==> src/rtl/game_pkg.sv <==
// Shared definitions for the switch game: FSM state encodings, default
// phase lengths and datapath widths.
package game_pkg;

  localparam logic [1:0] S_IDLE  = 2'd0;
  localparam logic [1:0] S_ROUND = 2'd1;
  localparam logic [1:0] S_BREAK = 2'd2;
  localparam logic [1:0] S_OVER  = 2'd3;

  localparam int ROUND_TIME_DEF = 15;
  localparam int BREAK_TIME_DEF = 5;

  localparam int SCORE_W = 10;
  localparam int COUNT_W = 6;

endpackage

==> src/rtl/score_keeper.sv <==
// Score accumulator and level multiplier. A pass adds points at the
// multiplier currently in force, then the multiplier is refreshed from the
// post-increment passed count supplied by the sequencer.
module score_keeper
  import game_pkg::*;
#(
  parameter int ROUNDS_PER_LEVEL = 5,
  parameter int POINTS_PER_ROUND = 2,
  parameter int MAX_MULT_LOG2    = 3,
  parameter int SCORE_MAX        = 999,
  parameter int PASS_W           = 7
) (
  input  logic               clk1Hz,
  input  logic               reset_btn,
  input  logic               clear_i,
  input  logic               pass_pulse_i,
  input  logic [PASS_W-1:0]  passed_i,
  output logic [SCORE_W-1:0] score_o,
  output logic [3:0]         multiplier_o
);

  localparam int EW = (MAX_MULT_LOG2 > 0) ? $clog2(MAX_MULT_LOG2 + 1) : 1;

  logic [SCORE_W-1:0] score_q, score_d;
  logic [3:0]         mult_q, mult_d;
  logic [SCORE_W:0]   sum;
  logic [PASS_W-1:0]  level;
  logic [EW-1:0]      expo;

  // Saturating add in one extra bit, and the capped level exponent.
  always_comb begin
    sum    = {1'b0, score_q} + (SCORE_W+1)'(POINTS_PER_ROUND) * (SCORE_W+1)'(mult_q);
    score_d = (sum > (SCORE_W+1)'(SCORE_MAX)) ? SCORE_W'(SCORE_MAX) : sum[SCORE_W-1:0];
    level  = passed_i / PASS_W'(ROUNDS_PER_LEVEL);
    expo   = (level > PASS_W'(MAX_MULT_LOG2)) ? EW'(MAX_MULT_LOG2) : EW'(level);
    mult_d = 4'd1 << expo;
  end

  // Score and multiplier registers; clear wins over a pass (never both).
  always_ff @(posedge clk1Hz or posedge reset_btn) begin
    if (reset_btn) begin
      score_q <= '0;
      mult_q  <= 4'd1;
    end else if (clear_i) begin
      score_q <= '0;
      mult_q  <= 4'd1;
    end else if (pass_pulse_i) begin
      score_q <= score_d;
      mult_q  <= mult_d;
    end
  end

  assign score_o      = score_q;
  assign multiplier_o = mult_q;

endmodule

==> src/rtl/round_controller.sv <==
// Game sequencer on the 1 Hz tick: round/break countdown, prompt requests,
// switch-check event judging and round bookkeeping. Scoring is delegated to
// score_keeper.
module round_controller
  import game_pkg::*;
#(
  parameter int ROUND_TIME       = ROUND_TIME_DEF,
  parameter int BREAK_TIME       = BREAK_TIME_DEF,
  parameter int ROUNDS_PER_LEVEL = 5,
  parameter int POINTS_PER_ROUND = 2,
  parameter int MAX_MULT_LOG2    = 3,
  parameter int SCORE_MAX        = 999
) (
  input  logic               clk1Hz,
  input  logic               reset_btn,
  input  logic               start,
  input  logic               check_toggle,
  input  logic               is_correct,
  output logic [COUNT_W-1:0] count,
  output logic               in_round,
  output logic               prompt_toggle,
  output logic [6:0]         round_num,
  output logic [3:0]         multiplier,
  output logic [SCORE_W-1:0] score,
  output logic               game_over
);

  localparam int PASS_W = 7;

  logic [1:0]         state_q, state_d;
  logic [COUNT_W-1:0] count_q, count_d;
  logic               prompt_q, prompt_d;
  logic [6:0]         round_q, round_d;
  logic [PASS_W-1:0]  passed_q, passed_d;
  logic               chk_q;
  logic               in_round_q, game_over_q;
  logic               evt, clear, pass_pulse;

  // Any level change on the checker's flag since last tick is one event;
  // a double toggle inside one tick is invisible by construction.
  assign evt = check_toggle ^ chk_q;

  // Next-state logic; events take priority over the ROUND timeout.
  always_comb begin
    state_d    = state_q;
    count_d    = count_q;
    prompt_d   = prompt_q;
    round_d    = round_q;
    passed_d   = passed_q;
    clear      = 1'b0;
    pass_pulse = 1'b0;
    case (state_q)
      S_IDLE, S_OVER: begin
        if (start) begin
          clear    = 1'b1;
          passed_d = '0;
          round_d  = 7'd1;
          count_d  = COUNT_W'(ROUND_TIME);
          prompt_d = ~prompt_q;
          state_d  = S_ROUND;
        end
      end
      S_ROUND: begin
        if (evt && is_correct) begin
          pass_pulse = 1'b1;
          passed_d   = (&passed_q) ? passed_q : passed_q + 1'b1;
          count_d    = COUNT_W'(BREAK_TIME);
          state_d    = S_BREAK;
        end else if (evt) begin
          state_d = S_OVER;
        end else if (count_q == '0) begin
          state_d = S_OVER;
        end else begin
          count_d = count_q - 1'b1;
        end
      end
      S_BREAK: begin
        if (count_q == '0) begin
          count_d  = COUNT_W'(ROUND_TIME);
          round_d  = (round_q >= 7'd99) ? 7'd99 : round_q + 7'd1;
          prompt_d = ~prompt_q;
          state_d  = S_ROUND;
        end else begin
          count_d = count_q - 1'b1;
        end
      end
      default: state_d = S_IDLE;
    endcase
  end

  // Sequencer registers, with phase flags registered alongside the state.
  always_ff @(posedge clk1Hz or posedge reset_btn) begin
    if (reset_btn) begin
      state_q     <= S_IDLE;
      count_q     <= '0;
      prompt_q    <= 1'b0;
      round_q     <= '0;
      passed_q    <= '0;
      chk_q       <= 1'b0;
      in_round_q  <= 1'b0;
      game_over_q <= 1'b0;
    end else begin
      state_q     <= state_d;
      count_q     <= count_d;
      prompt_q    <= prompt_d;
      round_q     <= round_d;
      passed_q    <= passed_d;
      chk_q       <= check_toggle;
      in_round_q  <= (state_d == S_ROUND);
      game_over_q <= (state_d == S_OVER);
    end
  end

  score_keeper #(
    .ROUNDS_PER_LEVEL(ROUNDS_PER_LEVEL),
    .POINTS_PER_ROUND(POINTS_PER_ROUND),
    .MAX_MULT_LOG2   (MAX_MULT_LOG2),
    .SCORE_MAX       (SCORE_MAX),
    .PASS_W          (PASS_W)
  ) u_score (
    .clk1Hz      (clk1Hz),
    .reset_btn   (reset_btn),
    .clear_i     (clear),
    .pass_pulse_i(pass_pulse),
    .passed_i    (passed_d),
    .score_o     (score),
    .multiplier_o(multiplier)
  );

  assign count         = count_q;
  assign in_round      = in_round_q;
  assign prompt_toggle = prompt_q;
  assign round_num     = round_q;
  assign game_over     = game_over_q;

endmodule

==> config.mk <==
export PLATFORM = ihp-sg13g2
export DESIGN_NAME = round_controller
export DESIGN_NICKNAME = d
export VERILOG_FILES = /design/src/rtl/game_pkg.sv /design/src/rtl/score_keeper.sv /design/src/rtl/round_controller.sv
export SDC_FILE = /design/constraint.sdc
export NUM_CORES = 1
export LEC_CHECK = 0
export BUFFER_PORTS_ARGS = -buffer_cell sg13g2_buf_2
export CORE_ASPECT_RATIO = 0.5
export CORE_MARGIN = 20
export CORE_UTILIZATION = 28
export DETAILED_ROUTE_END_ITERATION = 8
export PLACE_DENSITY = 0.54
export SLEW_MARGIN = 20
export SYNTH_ARGS = -nofsm -noshare
export SYNTH_HDL_FRONTEND = slang
export SYNTH_SLANG_ARGS = --single-unit
==> constraint.sdc <==
create_clock -name clk1Hz -period 2.05 [get_ports clk1Hz]
set_input_delay 0 -clock clk1Hz [delete_from_list [all_inputs] [get_ports clk1Hz]]
set_output_delay 0 -clock clk1Hz [all_outputs]
set_load 0.05 [all_outputs]
==> ihp-sg13g2_excerpts/config.mk <==
# Some lines of ihp-sg13g2/config.mk
# The design's config.mk overrides what is set with ?=.
export DONT_USE_CELLS += \
sg13g2_lgcp_1 \
sg13g2_sighold \
sg13g2_slgcp_1 \
sg13g2_dfrbp_2
export IO_PLACER_V ?= Metal2
export IO_PLACER_H ?= Metal3
export CORE_MARGIN ?= 17.5
export PLACE_DENSITY ?= 0.65
export MIN_ROUTING_LAYER    ?= Metal2
export MAX_ROUTING_LAYER    ?= Metal5
==> ihp-sg13g2_excerpts/tech.lef <==
# Some lines of ihp-sg13g2/lef/sg13g2_tech.lef
LAYER Metal2
  TYPE ROUTING ;
  DIRECTION VERTICAL ;
  PITCH 0.48 ;
  WIDTH 0.20 ;
END Metal2
LAYER Metal3
  TYPE ROUTING ;
  DIRECTION HORIZONTAL ;
  PITCH 0.42 ;
  WIDTH 0.20 ;
END Metal3
LAYER Metal4
  TYPE ROUTING ;
  DIRECTION VERTICAL ;
  PITCH 0.48 ;
  WIDTH 0.20 ;
END Metal4
LAYER Metal5
  TYPE ROUTING ;
  DIRECTION HORIZONTAL ;
  PITCH 0.42 ;
  WIDTH 0.20 ;
END Metal5
# Some lines of ihp-sg13g2/lef/sg13g2_stdcell.lef
SITE CoreSite
  CLASS CORE ;
  SIZE 0.48 BY 3.78 ;
END CoreSite
==> ihp-sg13g2_excerpts/setRC.tcl <==
# Some lines of ihp-sg13g2/setRC.tcl
# Resistance in kohm and capacitance in pF, per um of wire. Final timing uses extracted values instead.
set_layer_rc -layer Metal2 -resistance 2.53519E-03 -capacitance 1.69121E-04
set_layer_rc -layer Metal3 -resistance 1.54329E-03 -capacitance 1.82832E-04
set_layer_rc -layer Metal4 -resistance 6.31424E-04 -capacitance 1.66454E-04
set_layer_rc -layer Metal5 -resistance 6.84051E-04 -capacitance 8.57431E-05
set_wire_rc -signal -resistance 2.07259E-03 -capacitance 1.73072E-04
set_wire_rc -clock -resistance 2.48603E-03 -capacitance 1.44812E-04
==> ihp-sg13g2_excerpts/cells.lib <==
/* Excerpt of the cell library that the flow read, with its values unchanged. It holds, for a
   selection of cell families, the type with the most instances after synthesis (run 1). Some cells
   of the worst setup path after layout (run 1) are included. Some of that path's arcs have their
   delay table, with only the index points near the path's slews and loads. Where several tables fit
   an arc's edges, the slowest sets its delay; tables that set no delay on this path are left out.
   Other cells, attributes and tables are omitted. */
/* ihp-sg13g2/lib/sg13g2_stdcell_typ_1p20V_25C.lib */
library (sg13g2_stdcell_typ_1p20V_25C) {
  delay_model : table_lookup;
  capacitive_load_unit (1,pf);
  leakage_power_unit : "1pW";
  time_unit : "1ns";
  voltage_unit : "1V";
  nom_temperature : 25;
  nom_voltage : 1.2;
  operating_conditions (sg13g2_stdcell_typ_1p20V_25C) {
    process : 1;
    temperature : 25;
    voltage : 1.2;
  }
  lu_table_template (TIMING_DELAY_7x7ds1) {
    variable_1 : input_net_transition;
    variable_2 : total_output_net_capacitance;
  }
  cell (sg13g2_a21oi_1) {
    area : 9.072;
    cell_leakage_power : 114.477;
    pin (Y) {
      direction : "output";
      function : "!((A1*A2)+B1)";
    }
    pin (A1) {
      direction : "input";
      capacitance : 0.00301392;
    }
    pin (A2) {
      direction : "input";
      capacitance : 0.00304949;
    }
    pin (B1) {
      direction : "input";
      capacitance : 0.00287829;
    }
  }
  cell (sg13g2_a221oi_1) {
    area : 14.5152;
    pin (Y) {
      direction : "output";
      function : "!((A1*A2)+(B1*B2)+C1)";
      timing () {
        related_pin : "B2";
        timing_sense : negative_unate;
        timing_type : combinational;
        when : "(A1 * !A2 * B1 * !C1)";
        cell_rise (TIMING_DELAY_7x7ds1) {
          index_1 ("0.0186, 0.0966, 0.174");
          index_2 ("0.001, 0.0234");
          values ( \
            "0.107336, 0.3069", \
            "0.136267, 0.33759", \
            "0.157489, 0.364341" \
          );
        }
      }
    }
    pin (A1) {
      direction : "input";
      capacitance : 0.00296655;
    }
    pin (A2) {
      direction : "input";
      capacitance : 0.00300247;
    }
    pin (B1) {
      direction : "input";
      capacitance : 0.00292453;
    }
    pin (B2) {
      direction : "input";
      capacitance : 0.00302059;
    }
    pin (C1) {
      direction : "input";
      capacitance : 0.0028559;
    }
  }
  cell (sg13g2_and3_1) {
    area : 12.7008;
    pin (X) {
      direction : "output";
      function : "(A*B*C)";
      timing () {
        related_pin : "C";
        timing_sense : positive_unate;
        timing_type : combinational;
        cell_rise (TIMING_DELAY_7x7ds1) {
          index_1 ("0.0186, 0.0966");
          index_2 ("0.001, 0.0234");
          values ( \
            "0.102966, 0.178324", \
            "0.132, 0.208011" \
          );
        }
      }
    }
    pin (A) {
      direction : "input";
      capacitance : 0.00253572;
    }
    pin (B) {
      direction : "input";
      capacitance : 0.00251441;
    }
    pin (C) {
      direction : "input";
      capacitance : 0.00252248;
    }
  }
  cell (sg13g2_buf_2) {
    area : 9.072;
    pin (X) {
      direction : "output";
      function : "A";
      timing () {
        related_pin : "A";
        timing_sense : positive_unate;
        timing_type : combinational;
        cell_rise (TIMING_DELAY_7x7ds1) {
          index_1 ("0.174, 0.3294");
          index_2 ("0.001, 0.0468");
          values ( \
            "0.117733, 0.190429", \
            "0.152792, 0.229717" \
          );
        }
      }
    }
    pin (A) {
      direction : "input";
      capacitance : 0.00261926;
    }
  }
  cell (sg13g2_dfrbpq_1) {
    area : 48.9888;
    cell_leakage_power : 510.516;
    pin (Q) {
      direction : "output";
      function : "IQ";
    }
    pin (CLK) {
      direction : "input";
      capacitance : 0.00276968;
    }
    pin (D) {
      direction : "input";
      capacitance : 0.00141962;
    }
    pin (RESET_B) {
      direction : "input";
      capacitance : 0.00508666;
    }
    ff (IQ,IQN) {
      clear : "RESET_B'";
      clocked_on : "CLK";
      next_state : "D";
    }
  }
  cell (sg13g2_dfrbpq_2) {
    area : 50.8032;
    pin (Q) {
      direction : "output";
      function : "IQ";
      timing () {
        related_pin : "CLK";
        timing_sense : non_unate;
        timing_type : rising_edge;
        cell_rise (TIMING_DELAY_7x7ds1) {
          index_1 ("0.0186, 0.0966");
          index_2 ("0.001, 0.0468");
          values ( \
            "0.167479, 0.239245", \
            "0.205028, 0.276785" \
          );
        }
      }
    }
    pin (CLK) {
      direction : "input";
      capacitance : 0.00277906;
    }
    pin (D) {
      direction : "input";
      capacitance : 0.00142328;
    }
    pin (RESET_B) {
      direction : "input";
      capacitance : 0.00513072;
    }
    ff (IQ,IQN) {
      clear : "RESET_B'";
      clocked_on : "CLK";
      next_state : "D";
    }
  }
  cell (sg13g2_inv_1) {
    area : 5.4432;
    cell_leakage_power : 63.0032;
    pin (Y) {
      direction : "output";
      function : "!(A)";
    }
    pin (A) {
      direction : "input";
      capacitance : 0.00286745;
    }
  }
  cell (sg13g2_nand2_1) {
    area : 7.2576;
    cell_leakage_power : 81.2456;
    pin (Y) {
      direction : "output";
      function : "!(A*B)";
    }
    pin (A) {
      direction : "input";
      capacitance : 0.00288593;
    }
    pin (B) {
      direction : "input";
      capacitance : 0.00297812;
    }
  }
  cell (sg13g2_nor4_2) {
    area : 21.7728;
    pin (Y) {
      direction : "output";
      function : "!(A+B+C+D)";
      timing () {
        related_pin : "C";
        timing_sense : negative_unate;
        timing_type : combinational;
        cell_rise (TIMING_DELAY_7x7ds1) {
          index_1 ("0.0186, 0.0966, 0.174");
          index_2 ("0.001, 0.0468");
          values ( \
            "0.0914896, 0.366506", \
            "0.115165, 0.392629", \
            "0.13108, 0.416917" \
          );
        }
      }
    }
    pin (A) {
      direction : "input";
      capacitance : 0.00575888;
    }
    pin (B) {
      direction : "input";
      capacitance : 0.00571716;
    }
    pin (C) {
      direction : "input";
      capacitance : 0.00567206;
    }
    pin (D) {
      direction : "input";
      capacitance : 0.00553397;
    }
  }
  cell (sg13g2_o21ai_1) {
    area : 9.072;
    cell_leakage_power : 126.64;
    pin (Y) {
      direction : "output";
      function : "!((A1+A2)*B1)";
    }
    pin (A1) {
      direction : "input";
      capacitance : 0.00337155;
    }
    pin (A2) {
      direction : "input";
      capacitance : 0.0033406;
    }
    pin (B1) {
      direction : "input";
      capacitance : 0.00320963;
    }
  }
  cell (sg13g2_or2_1) {
    area : 9.072;
    pin (X) {
      direction : "output";
      function : "(A+B)";
      timing () {
        related_pin : "B";
        timing_sense : positive_unate;
        timing_type : combinational;
        cell_rise (TIMING_DELAY_7x7ds1) {
          index_1 ("0.0186, 0.0966, 0.174, 0.3294");
          index_2 ("0.001, 0.0234");
          values ( \
            "0.0521907, 0.117816", \
            "0.0863646, 0.152687", \
            "0.107793, 0.174958", \
            "0.137422, 0.208057" \
          );
        }
      }
    }
    pin (A) {
      direction : "input";
      capacitance : 0.00246875;
    }
    pin (B) {
      direction : "input";
      capacitance : 0.00229712;
    }
  }
}
# The excerpt's cells in the synthesized netlist (run 1)
[synth_cells_by_type]
columns = ["cell", "n", "area_um2"]
rows = [
  ["dfrbpq_1", 40, 1959.6],
  ["o21ai_1", 40, 362.9],
  ["nand2_1", 34, 246.8],
  ["inv_1", 25, 136.1],
  ["a21oi_1", 24, 217.7],
  ["a221oi_1", 7, 101.6],
  ["and3_1", 5, 63.5],
  ["or2_1", 5, 45.4],
  ["nor4_2", 2, 43.5],
  ["buf_2", 1, 9.1],
  ["other types (19)", 124, 1268.0],
  ["total", 307, 4454.0],
]

# Slew, load and delay along the final worst setup path (run 1)
# Loads are pin plus wire capacitance. Wire resistance can move a delay away from a plain table lookup.
[layout_path_start]
path_type = "register to register"
launch_clk_at_ns = 0.1692
[layout_arcs]
columns = ["cell", "arc", "edge_in_out", "wire_delay_in_ns", "in_slew_ns", "fanout", "output_load_pF", "arc_delay_ns", "t_out_ns"]
rows = [
  ["dfrbpq_2", "CLK -> Q", "rise -> rise", 0.0000, 0.0268, 4, 0.0157, 0.1944, 0.3635],
  ["and3_1", "C -> X", "rise -> rise", 0.0002, 0.0448, 2, 0.0098, 0.1425, 0.5062],
  ["nand4_1", "D -> Y", "rise -> fall", 0.0001, 0.0565, 2, 0.0080, 0.1518, 0.6581],
  ["a221oi_1", "A2 -> Y", "fall -> rise", 0.0001, 0.1287, 4, 0.0192, 0.3216, 0.9798],
  ["buf_2", "A -> X", "rise -> rise", 0.0002, 0.2962, 3, 0.0174, 0.1725, 1.1525],
  ["a21o_2", "B1 -> X", "rise -> rise", 0.0002, 0.0547, 6, 0.0269, 0.1136, 1.2663],
  ["o21ai_1", "A2 -> Y", "rise -> fall", 0.0004, 0.0729, 1, 0.0051, 0.0742, 1.3410],
  ["a221oi_1", "B2 -> Y", "fall -> rise", 0.0001, 0.0546, 2, 0.0069, 0.1738, 1.5149],
  ["or2_1", "B -> X", "rise -> rise", 0.0001, 0.1524, 2, 0.0097, 0.1278, 1.6428],
  ["o21ai_1", "A2 -> Y", "rise -> fall", 0.0001, 0.0536, 1, 0.0074, 0.0780, 1.7208],
  ["nor4_2", "C -> Y", "fall -> rise", 0.0001, 0.0618, 4, 0.0158, 0.1941, 1.9151],
  ["a21o_1", "A2 -> X", "rise -> rise", 0.0001, 0.1879, 1, 0.0035, 0.1535, 2.0686],
]
[layout_capture]
t_arrival_ns = 2.0687
required_time_ns = 2.1017
setup_slack_ns = 0.0330

==> results of run 1 <==
## worst reg2reg max path, stage by stage (launching register included)
cell             delay, ns
sg13g2_dfrbpq_2       0.19
sg13g2_and3_1         0.14
sg13g2_nand4_1        0.15
sg13g2_a221oi_1       0.32
sg13g2_buf_2          0.17
sg13g2_a21o_2         0.11
sg13g2_o21ai_1        0.07
sg13g2_a221oi_1       0.17
sg13g2_or2_1          0.13
sg13g2_o21ai_1        0.08
sg13g2_nor4_2         0.19
sg13g2_a21o_1         0.15
## worst paths after layout
check	cells past startpoint	end	slack [ns]
max in group asynchronous	4	count[3]$_DFFE_PP0P_	1.35
hold reg to reg	1	prompt_toggle$_DFFE_PP0P_	0.28
hold / removal	3	state_q[0]$_DFF_PP0_	0.15
min in group asynchronous	2	u_score.score_o[6]$_DFFE_PP0P_	0.18
setup reg to reg	11	u_score.multiplier_o[2]$_DFFE_PP0P_	0.03
setup / recovery	11	u_score.multiplier_o[2]$_DFFE_PP0P_	0.03
## cell families after synthesis
group,after synthesis
AND/OR/NAND/NOR,133
AO/OA/AOI/OAI,87
flip-flops,40
multiplexers,4
buffers and inverters,34
XOR/XNOR,9
## per-stage QoR
| stage | power [mW] | TNS [ns] | hold WS, ns | instance area, um2 | util |
|---|---|---|---|---|---|
| floorplan | 1.86 | 0 | 0.0322 | 4450 | - |
| global placement | 2.08 | 0 | 0.117 | 4850 | 0.328 |
| detailed placement | 2.09 | 0 | 0.116 | 4850 | 0.328 |
| CTS | 2.63 | 0 | 0.142 | 5080 | 0.343 |
| global route | 2.79 | -0.266 | 0.165 | 5320 | 0.359 |
| finish | 2.65 | 0 | 0.151 | 5320 | 0.359 |
## power by group
part | internal (mW) | switching [mW]
logic | 0.287 | 0.523
registers | 1.24 | 0.0718
clock network | 0.322 | 0.200
## Yosys cell counts, drive strengths merged
library cell	n
a221oi	7
nand2	34
nand3	13
inv	26
nor4	6
nor2b	5
a22oi	8
xor2	2
a21o	8
nand3b	4
and2	13
a21oi	24
dfrbpq	40
nor2	22
nand2b	14
mux2	4
xnor2	7
or2	5
and3	5
nand4	3
buf	8
o21ai	40
nor3	9
## what timing repair did
| item | in CTS | in global routing |
|---|---|---|
| endpoints found under the hold margin | 1 | 0 |
| gates resized for setup | 0 | 18 |
| setup buffers | 0 | 19 |
| hold buffers | 1 | 0 |
| pin swaps | 1 | 16 |
| endpoints found under the setup margin | 1 | 4 |
## state kept, by name, indices dropped and copies added, names as in the netlist
signal / flops
u_score.score_o: 10
passed_q: 7
round_num: 7
count: 6
u_score.multiplier_o: 4
state_q: 2
chk_q: 1
game_over: 1
in_round: 1
prompt_toggle: 1
## metal layers
layer / vias to the layer above / routed length (um) / share of wire / GRT usage
Metal5: - / 0 / 0 / 0
Metal2: 1101 / 5100 / 0.56 / 0.112
Metal1: 1267 / - / - / -
Metal4: 0 / 124 / 0.014 / 0.000165
Metal3: 39 / 3940 / 0.43 / 0.0697
## layout make-up
class / instances / area share
Clock buffer: 9 / 0.0399
Inverter: 26 / 0.0270
Multi-Input combinational cell: 233 / 0.433
Sequential cell: 40 / 0.370
Timing Repair Buffer: 80 / 0.130
==> summary.md, run 1 <==
| Metric | Value |
|---|---|
| Run status | completed |
| Number of warnings printed during yosys synthesis | 1 |
| Crit. End Element | flop |
| Xor and xnor area share after synthesis | 0.0293 |
| Max-capacitance violation count | 0 |
| Most used cells in the layout excluding fill and tap cells | sg13g2_o21ai_1 (40), sg13g2_buf_1 (40), sg13g2_buf_2 (37) |
| Hold Path Class | in -> reg |
| Number of design-rule violations left by the first detailed-router iteration | 120 |
| Instance count after placement with tap cells included | 359 |
| CTS tree | built |
| Number of distinct library cells after synthesis | 29 |
| Critical path launch point | passed_q[2]$_DFF_PP0_ |
| Clock insertion delay at the later pin of the skew report | 0.17 ns |
| Peak per-stage delay on the critical path | 0.32 ns |
| Number of antenna-violating nets in the routed design | 0 |
| Port Buf Inserts | 34 |
| Number of max-fanout violations in the final report | 0 |
| Via count of the first global-routing pass | 2384 |
| Clock tree sinks | 40 |
| Die area | 28200 um2 |
| Sequential element share of the synthesized area | 0.440 |
| Main combinational cell family by area after synthesis | simple AND/OR/NAND/NOR gates |
| Number of antenna diodes | 0 |
| Top achievable clock speed | 0.496 GHz |
| Total Routed Length | 9170 um |
| Clock transition time at the flip-flop clock pins of the worst setup and hold paths | 0.03 ns |
| Global-route wire length before repair | 14400 um |
| Crit-path cells | and3_1, nand4_1, a221oi_1, buf_2, a21o_2, o21ai_1, a221oi_1, or2_1, o21ai_1, nor4_2, a21o_1 |
| Combined flip-flop and latch cell area | 1970 um2 |
| Req. time, crit path | 2.10 ns |
| Antenna violations before repair | 0 |
| Crit path arrival time | 2.07 ns |
| Cell type contributing the most total cell area after synthesis | sg13g2_dfrbpq_1 |
| Number of setup violations in the final report | 0 |
| Worst clock skew | 0.00458 ns |
| Minimum period implied by the final worst setup slack | 2.02 ns |
| RePlAce Congestion | 0.462 |
| Setup repair after global routing missed its margin | true |
| Width of the die | 218 um |
| Effective utilization at floorplan | 0.301 |
| Critical path peak fanout | 6 |
| Average routed wire per standard cell | 23.6 um |
| Simple-gate share of the synthesized area | 0.264 |
| TritonCTS Buffers | 9 |
| Reg-to-reg startpoint | passed_q[2]$_DFF_PP0_ |
| Filler Cells Inserted | 981 |
| Half-perimeter wire length after detailed placement | 7020 um |
| Compound-gate portion of the synthesized area | 0.196 |
| Total power divided by cell area | 498 nW/um2 |
| Final hold violation count | 0 |
| Fraction of final layout cells with drive strength greater than 1 | 0.168 |
| GRT Overall Usage | 0.0439 |
| Worst slew margin | 0.882 |
| Average vias per placed instance | 6.20 |
| Worst Setup Slack, final | 0.0330 ns |
| Leak pwr | 615 nW |
| Final std cells w/o fill | 388 |
| CTS HTree Levels | 3 |
| Clk Tree Root Cell | sg13g2_buf_8 |
| Critical setup path kind | reg -> reg |
| Share of the synthesized area in the top cell type | 0.440 |
| Top cell family by delay on the critical path | compound AO/OA/AOI/OAI gates |
| Buffering stage count on the worst path with inverters included | 1 |
| Slew at the pin closest to its max-slew limit | 0.296 ns |
| Leading post-synthesis cells by cell area | sg13g2_dfrbpq_1 (44%), sg13g2_o21ai_1 (8.1%), sg13g2_nand2_1 (5.5%) |
| Total overflow reported by the global router | 0 |
| Largest net degree at the start of global routing | 9 |
| Syn_area_per_cell | 14.5 um2 |
| Footprint of the multi-input gates | 2300 um2 |
| Die Y | 129 um |
| CORE AREA | 14800 um2 |
| Via count of the routed design | 2407 |
| DR DRC count | 0 |
| Signed area change from the synthesized netlist to the final layout | 19.4% |
| Post-synthesis instance total | 307 |
| Largest voltage drop on the vdd net | 6.18 mV |
| Share of cell area taken by muxes after synthesis | 0.0163 |
| Fin nets | 395 |
| Synthesis-stage register bit count | 40 |
| Final period utilization | 0.984 |
| Hold Path Origin | start |
| CP Launch Type | flop |
| Pre-antenna DRT Iters | 4 |
| Netlist Area Pre-Place | 4450 um2 |
| Tapcell Cnt | 0 |
| Pre-CTS setup slack | 0.00743 ns |
| I/O pin cnt | 35 |
| Post-Syn Nets | 312 |
| Count of final max-slew check failures | 0 |
| Slowest CP cell | sg13g2_a221oi_1 |
| Maximum buffer depth of the clock tree | 2 |
| Standard-cell rows | 22 |
(Power assumes the default switching activity.)
==> inputs of run 2 (changes only) <==
--- a/config.mk
+++ b/config.mk
@@ -6,11 +6,10 @@
 export NUM_CORES = 1
 export LEC_CHECK = 0
 export BUFFER_PORTS_ARGS = -buffer_cell sg13g2_buf_2
-export CORE_ASPECT_RATIO = 0.5
 export CORE_MARGIN = 20
-export CORE_UTILIZATION = 28
+export CORE_UTILIZATION = 58
 export DETAILED_ROUTE_END_ITERATION = 8
-export PLACE_DENSITY = 0.54
+export PLACE_DENSITY = 0.9
 export SLEW_MARGIN = 20
 export SYNTH_ARGS = -nofsm -noshare
 export SYNTH_HDL_FRONTEND = slang
==> constraint.sdc (replaced) <==
create_clock -name clk1Hz -period 2.05 [get_ports clk1Hz]
set_input_delay 0.3075 -clock clk1Hz [delete_from_list [all_inputs] [get_ports clk1Hz]]
set_output_delay 0.3075 -clock clk1Hz [all_outputs]
set_load 0.05 [all_outputs]
==> summary.md, run 2 (synthesis results as in run 1) <==
| Metric | Value |
|---|---|
| WL Metal2 | 4560 um (-10%) |
| DR DRC count | 0 (unchanged) |
| Number of design-rule violations left by the first detailed-router iteration | 219 (+83%) |
| Crit path arrival time | 2.08 ns (about the same) |
| Reg-to-reg startpoint | state_q[1]$_DFF_PP0_ |
| Standard-cell rows | 22 (unchanged) |
| Die Y | 128 um (-1.2%) |
| Global-route wire length before repair | 13100 um (-8.7%) |
| Effective utilization at floorplan | 0.613 (+0.312) |
| Count of final max-slew check failures | 0 (unchanged) |
| Critical setup path kind | reg -> reg |
| Die area | 16300 um2 (-42%) |
| Via count of the routed design | 2451 (+1.8%) |
| GRT Overall Usage | 0.0716 (+0.0277) |
| Largest net degree at the start of global routing | 9 (unchanged) |
| Post-route total power | 2.44 mW (-7.9%) |
| Crit-path cells | buf_1, nand2b_1, nor4_2, nand3_1, a21o_2, buf_2, xnor2_1, mux2_1, nand2_1, o21ai_1, nor4_2, a21o_1 |
| Via count of the first global-routing pass | 2267 (-4.9%) |
| Clock transition time at the flip-flop clock pins of the worst setup and hold paths | 0.04 ns (about the same) |
| Port Buf Inserts | 34 (unchanged) |
| Number of antenna diodes | 0 (unchanged) |
| Minimum period implied by the final worst setup slack | 1.98 ns (-0.0386 ns) |
| Fraction of final layout cells with drive strength greater than 1 | 0.171 (+0.00302) |
| Req. time, crit path | 2.16 ns (+0.06 ns) |
| Antenna violations before repair | 0 (unchanged) |
| Post-Place Cell Area | 4870 um2 (+0.41%) |
| Critical path peak fanout | 7 (+1) |
| TritonCTS Buffers | 9 (unchanged) |
| Critical path launch point | state_q[1]$_DFF_PP0_ |
| Signed area change from the synthesized netlist to the final layout | 16.7% |
| Finished Cell Area | 5200 um2 (-2.3%) |
| Total power divided by cell area | 469 nW/um2 (-5.8%) |
| Total overflow reported by the global router | 0 (unchanged) |
| Setup slack of the most critical reg-to-reg path | 0.07 ns (+0.04 ns) |
| Tapcell Cnt | 0 (unchanged) |
| Most frequent CP cell | sg13g2_nor4_2 |
| CP Launch Type | flop |
| Number of antenna-violating nets in the routed design | 0 (unchanged) |
| Tightest hold margin | 0.195 ns (+0.0439 ns) |
| Width of the die | 128 um (-42%) |
| Total Routed Length | 8520 um (-7.0%) |
| Flip-flop count of the largest register after layout | 10 (unchanged) |
| Leak pwr | 156 nW (-75%) |
| Pre-antenna DRT Iters | 4 (unchanged) |
| Worst slew margin | 0.879 (-0.00237) |
| Crit. End Element | flop |
| Number of max-fanout violations in the final report | 0 (unchanged) |
| Peak per-stage delay on the critical path | 0.22 ns (-0.10 ns) |
| Final period utilization | 0.965 (-0.0188) |
| Clock insertion delay at the later pin of the skew report | 0.22 ns (+0.05 ns) |
| Largest voltage drop on the vdd net | 4.20 mV (-32%) |
| Average routed wire per standard cell | 22.0 um (-6.8%) |
| Final Core Density | 0.716 (+0.356) |
| Fin nets | 394 (-0.25%) |
| Average vias per placed instance | 6.33 (+2.1%) |
| Number of setup violations in the final report | 0 (unchanged) |
| Buffering stage count on the worst path with inverters included | 2 (+1) |
| Maximum buffer depth of the clock tree | 2 (unchanged) |
| Amount of wire on Metal4 after detailed routing | 524 um (+320%) |
| Run status | completed |
| Final hold violation count | 0 (unchanged) |
| CTS tree | built |
| CORE AREA | 7260 um2 (-51%) |
| RePlAce Congestion | 0.464 (+0.37%) |
| Most used cells in the layout excluding fill and tap cells | sg13g2_o21ai_1 (40), sg13g2_buf_2 (40), sg13g2_buf_1 (39) |
| Hold Path Class | in -> reg |
| Max-capacitance violation count | 0 (unchanged) |
| Worst clock skew | 0.00544 ns (+0.000868 ns) |
| Half-perimeter wire length after detailed placement | 6440 um (-8.3%) |
| Top cell family by delay on the critical path | simple AND/OR/NAND/NOR gates |
| Top achievable clock speed | 0.505 GHz (+2.0%) |
| Clock tree sinks | 40 (unchanged) |
| Detailed-routed wire length on Metal3 | 3430 um (-13%) |
| CTS HTree Levels | 3 (unchanged) |
| Hold Path Origin | check_toggle |
| Clk Tree Root Cell | sg13g2_buf_4 |
| Slowest CP cell | sg13g2_dfrbpq_2 |
| I/O pin cnt | 35 (unchanged) |
| Slew at the pin closest to its max-slew limit | 0.302 ns (+0.00595 ns) |
run 2: report_power, final:
| part | internal [mW] | total [mW] | switching, mW |
|---|---|---|---|
| Combinational | 0.273 | 0.787 | 0.515 |
| Sequential | 1.24 | 1.32 | 0.0865 |
| Clock | 0.161 | 0.325 | 0.164 |
run 2: area by class of cell:
class	count	area [um2]
clock buffer	9	131
fill	350	2070
timing repair buffer	79	646
inverter	26	143
multi-input combinational	233	2310
sequential	40	1970
run 2: final timing paths:
path,end,depth (start not counted)
max,u_score.multiplier_o[2]$_DFFE_PP0P_,12
min,chk_q$_DFF_PP0_,1
max reg2reg,u_score.multiplier_o[2]$_DFFE_PP0P_,12
min reg2reg,count[5]$_DFFE_PP0P_,1
max in group asynchronous,count[3]$_DFFE_PP0P_,4
min in group asynchronous,u_score.score_o[6]$_DFFE_PP0P_,2
run 2: through the flow:
stage                     TNS [ns]  std cells  setup WS (ns)
after global placement           0        362         0.0129
after CTS                        0        374         0.0212
final                            0        387         0.0717
after detailed placement    -0.361        362         -0.115
after floorplan                  0        307          0.195
after global routing        -0.173        387        -0.0651
run 2: worst reg2reg max path: stages, from the launching register on:
cell	delay [ns]
sg13g2_dfrbpq_2	0.22
sg13g2_buf_1	0.10
sg13g2_nand2b_1	0.17
sg13g2_nor4_2	0.20
sg13g2_nand3_1	0.20
sg13g2_a21o_2	0.18
sg13g2_buf_2	0.10
sg13g2_xnor2_1	0.10
sg13g2_mux2_1	0.13
sg13g2_nand2_1	0.04
sg13g2_o21ai_1	0.07
sg13g2_nor4_2	0.21
sg13g2_a21o_1	0.15
run 2: per-layer routing:
layer | up-vias | track usage | share of wire
Metal4 | 0 | 0.000587 | 0.061
Metal2 | 1097 | 0.194 | 0.54
Metal3 | 92 | 0.103 | 0.40
Metal5 | - | 0 | 0
Metal1 | 1262 | - | -
run 2: repair_timing:
item                       CTS  global route
pin swaps                    3            15
setup buffers                3            13
hold buffers                 0             0
gates resized for setup      5            11
setup endpoints to repair    2             4
cloned                       0             0
==> inputs of run 3 (changes only) <==
--- a/config.mk
+++ b/config.mk
@@ -10,6 +10,8 @@
 export CORE_UTILIZATION = 58
 export DETAILED_ROUTE_END_ITERATION = 8
 export PLACE_DENSITY = 0.9
+export RECOVER_POWER = 100
+export REMOVE_ABC_BUFFERS = 1
 export SLEW_MARGIN = 20
 export SYNTH_ARGS = -nofsm -noshare
 export SYNTH_HDL_FRONTEND = slang
==> summary.md, run 3 (synthesis results as in run 1) <==
| Metric | Value |
|---|---|
| Total overflow reported by the global router | 0 (unchanged) |
| Number of setup violations in the final report | 0 (unchanged) |
| WL Metal2 | 4580 um (+0.46%) |
| Die area | 16300 um2 (unchanged) |
| Crit-path cells | buf_2, nand3_1, buf_1, nor4_2, nor2b_1, a21oi_2, inv_2, buf_1, xnor2_1, mux2_1, nand2_1, o21ai_1, nor4_2, a21o_1 |
| Post-route total power | 2.38 mW (-2.4%) |
| Peak per-stage delay on the critical path | 0.21 ns (about the same) |
| Combined flip-flop and latch cell area | 1960 um2 (-0.37%) |
| Tapcell Cnt | 0 (unchanged) |
| Footprint of the multi-input gates | 2280 um2 (-1.3%) |
| CTS tree | built |
| Signed area change from the synthesized netlist to the final layout | 12.4% |
| CORE AREA | 7260 um2 (unchanged) |
| Number of antenna-violating nets in the routed design | 0 (unchanged) |
| Clock tree sinks | 40 (unchanged) |
| Half-perimeter wire length after detailed placement | 6550 um (+1.7%) |
| Minimum period implied by the final worst setup slack | 1.98 ns (+0.000319 ns) |
| DR DRC count | 0 (unchanged) |
| Req. time, crit path | 2.15 ns (about the same) |
| Largest net degree at the start of global routing | 9 (unchanged) |
| Crit. End Element | flop |
| TritonCTS Buffers | 9 (unchanged) |
| Slew at the pin closest to its max-slew limit | 0.365 ns (+0.0633 ns) |
| Worst slew margin | 0.854 (-0.0252) |
| Critical path peak fanout | 6 (-1) |
| Final std cells w/o fill | 373 (-3.6%) |
| RePlAce Congestion | 0.463 (-0.15%) |
| Number of design-rule violations left by the first detailed-router iteration | 131 (-40%) |
| Via count of the routed design | 2398 (-2.2%) |
| Worst clock skew | 0.00668 ns (+0.00124 ns) |
| Average vias per placed instance | 6.43 (+1.5%) |
| GRT Overall Usage | 0.0709 (-0.000698) |
| Clk Tree Root Cell | sg13g2_buf_4 |
| Global-route wire length before repair | 13200 um (+0.61%) |
| Total power divided by cell area | 475 nW/um2 (+1.3%) |
| Pre-antenna DRT Iters | 5 (+1) |
| Standard-cell rows | 22 (unchanged) |
| CTS HTree Levels | 3 (unchanged) |
| Critical setup path kind | reg -> reg |
| Via count of the first global-routing pass | 2281 (+0.62%) |
| Count of final max-slew check failures | 0 (unchanged) |
| Clock insertion delay at the later pin of the skew report | 0.22 ns (about the same) |
| Instance count after placement with tap cells included | 358 (-1.1%) |
| Width of the die | 128 um (unchanged) |
| Fraction of final layout cells with drive strength greater than 1 | 0.0697 (-0.101) |
| Average routed wire per standard cell | 22.3 um (+1.2%) |
| Slowest CP cell | sg13g2_nor4_2 |
| Final period utilization | 0.965 (about the same) |
| Number of antenna diodes | 0 (unchanged) |
| Most common cell after layout, fill and taps aside | sg13g2_buf_1 |
| Final hold violation count | 0 (unchanged) |
| Effective utilization at floorplan | 0.613 (unchanged) |
| Maximum buffer depth of the clock tree | 2 (unchanged) |
| Antenna violations before repair | 0 (unchanged) |
| Clock transition time at the flip-flop clock pins of the worst setup and hold paths | 0.04 ns (about the same) |
| Amount of wire on Metal4 after detailed routing | 454 um (-13%) |
| Top achievable clock speed | 0.505 GHz (about the same) |
| Port Buf Inserts | 34 (unchanged) |
| Die Y | 128 um (unchanged) |
| Flip-flop count of the largest register after layout | 10 (unchanged) |
| Fin nets | 380 (-3.6%) |
| Run status | completed |
| Max-capacitance violation count | 0 (unchanged) |
| CP Launch Type | flop |
| Crit path arrival time | 2.08 ns (about the same) |
| I/O pin cnt | 35 (unchanged) |
| Cts-stage hold buffer count | 0 (unchanged) |
| Hold Path Class | in -> reg |
| Number of max-fanout violations in the final report | 0 (unchanged) |
| Leak pwr | 163 nW (+4.7%) |
| Filler Cells Inserted | 365 (+4.3%) |
| Largest voltage drop on the vdd net | 6.53 mV (+55%) |
| Detailed-routed wire length on Metal3 | 3250 um (-5.5%) |
| Total Routed Length | 8310 um (-2.5%) |
| Most used cells in the layout excluding fill and tap cells | sg13g2_buf_1 (57), sg13g2_o21ai_1 (40), sg13g2_dfrbpq_1 (40) |
[run 3: cell types whose count changed in the layout (fill, tap and decap cells not counted), sizes merged]
cell | previous run | this run
buf | 88 | 74
[run 3: worst paths after layout]
path / from / to / slack, ns / cells past startpoint
max: passed_q[0]$_DFF_PP0_ / u_score.multiplier_o[2]$_DFFE_PP0P_ / 0.07 / 14
min in group asynchronous: reset_btn / round_num[2]$_DFFE_PP0P_ / 0.41 / 2
min: check_toggle / chk_q$_DFF_PP0_ / 0.20 / 1
min reg2reg: prompt_toggle$_DFFE_PP0P_ / prompt_toggle$_DFFE_PP0P_ / 0.28 / 1
max in group asynchronous: reset_btn / u_score.score_o[0]$_DFFE_PP0P_ / 1.09 / 4
max reg2reg: passed_q[0]$_DFF_PP0_ / u_score.multiplier_o[2]$_DFFE_PP0P_ / 0.07 / 14
[run 3: critical path, delay by kind of cell (launching register included)]
family / cells / cell delay, ns
simple gates: 5 / 0.65
buf+inv: 4 / 0.42
compound gates: 3 / 0.35
flops: 1 / 0.19
xor+xnor: 1 / 0.13
mux: 1 / 0.13
[run 3: through the flow]
step | cell area (um2) | hold WS [ns] | setup WS (ns) | setup TNS [ns] | utilization
finish | 5010 | 0.202 | 0.0713 | 0 | 0.689
floorplan | 4350 | 0.333 | -0.0161 | -0.0303 | -
CTS | 4980 | 0.179 | 0.00863 | 0 | 0.685
global placement | 4850 | 0.266 | 0.0144 | 0 | 0.667
detailed placement | 4850 | 0.278 | -0.0868 | -0.239 | 0.667
global route | 5010 | 0.185 | -0.0267 | -0.0303 | 0.689
[run 3: power breakdown]
part / total (mW) / internal, mW / switching [mW]
Clock: 0.322 / 0.161 / 0.161
Combinational: 0.753 / 0.235 / 0.518
Sequential: 1.30 / 1.23 / 0.0703
[run 3: cell type report]
cell class,instances,area share
clock buffers,9,0.0261
inverters,26,0.0286
multi-input cells,233,0.456
flip-flops and latches,40,0.391
repair buffers,65,0.0982
[run 3: timing repair]
action,CTS,global route
gates resized for setup,0,8
endpoints found under the setup margin,0,4
setup buffers,0,6
[run 3: per-layer routing]
metal   share of wire  GRT usage
Metal5         0.0029          0
Metal4          0.055   0.000293
Metal3           0.39      0.102
Metal2           0.55      0.193
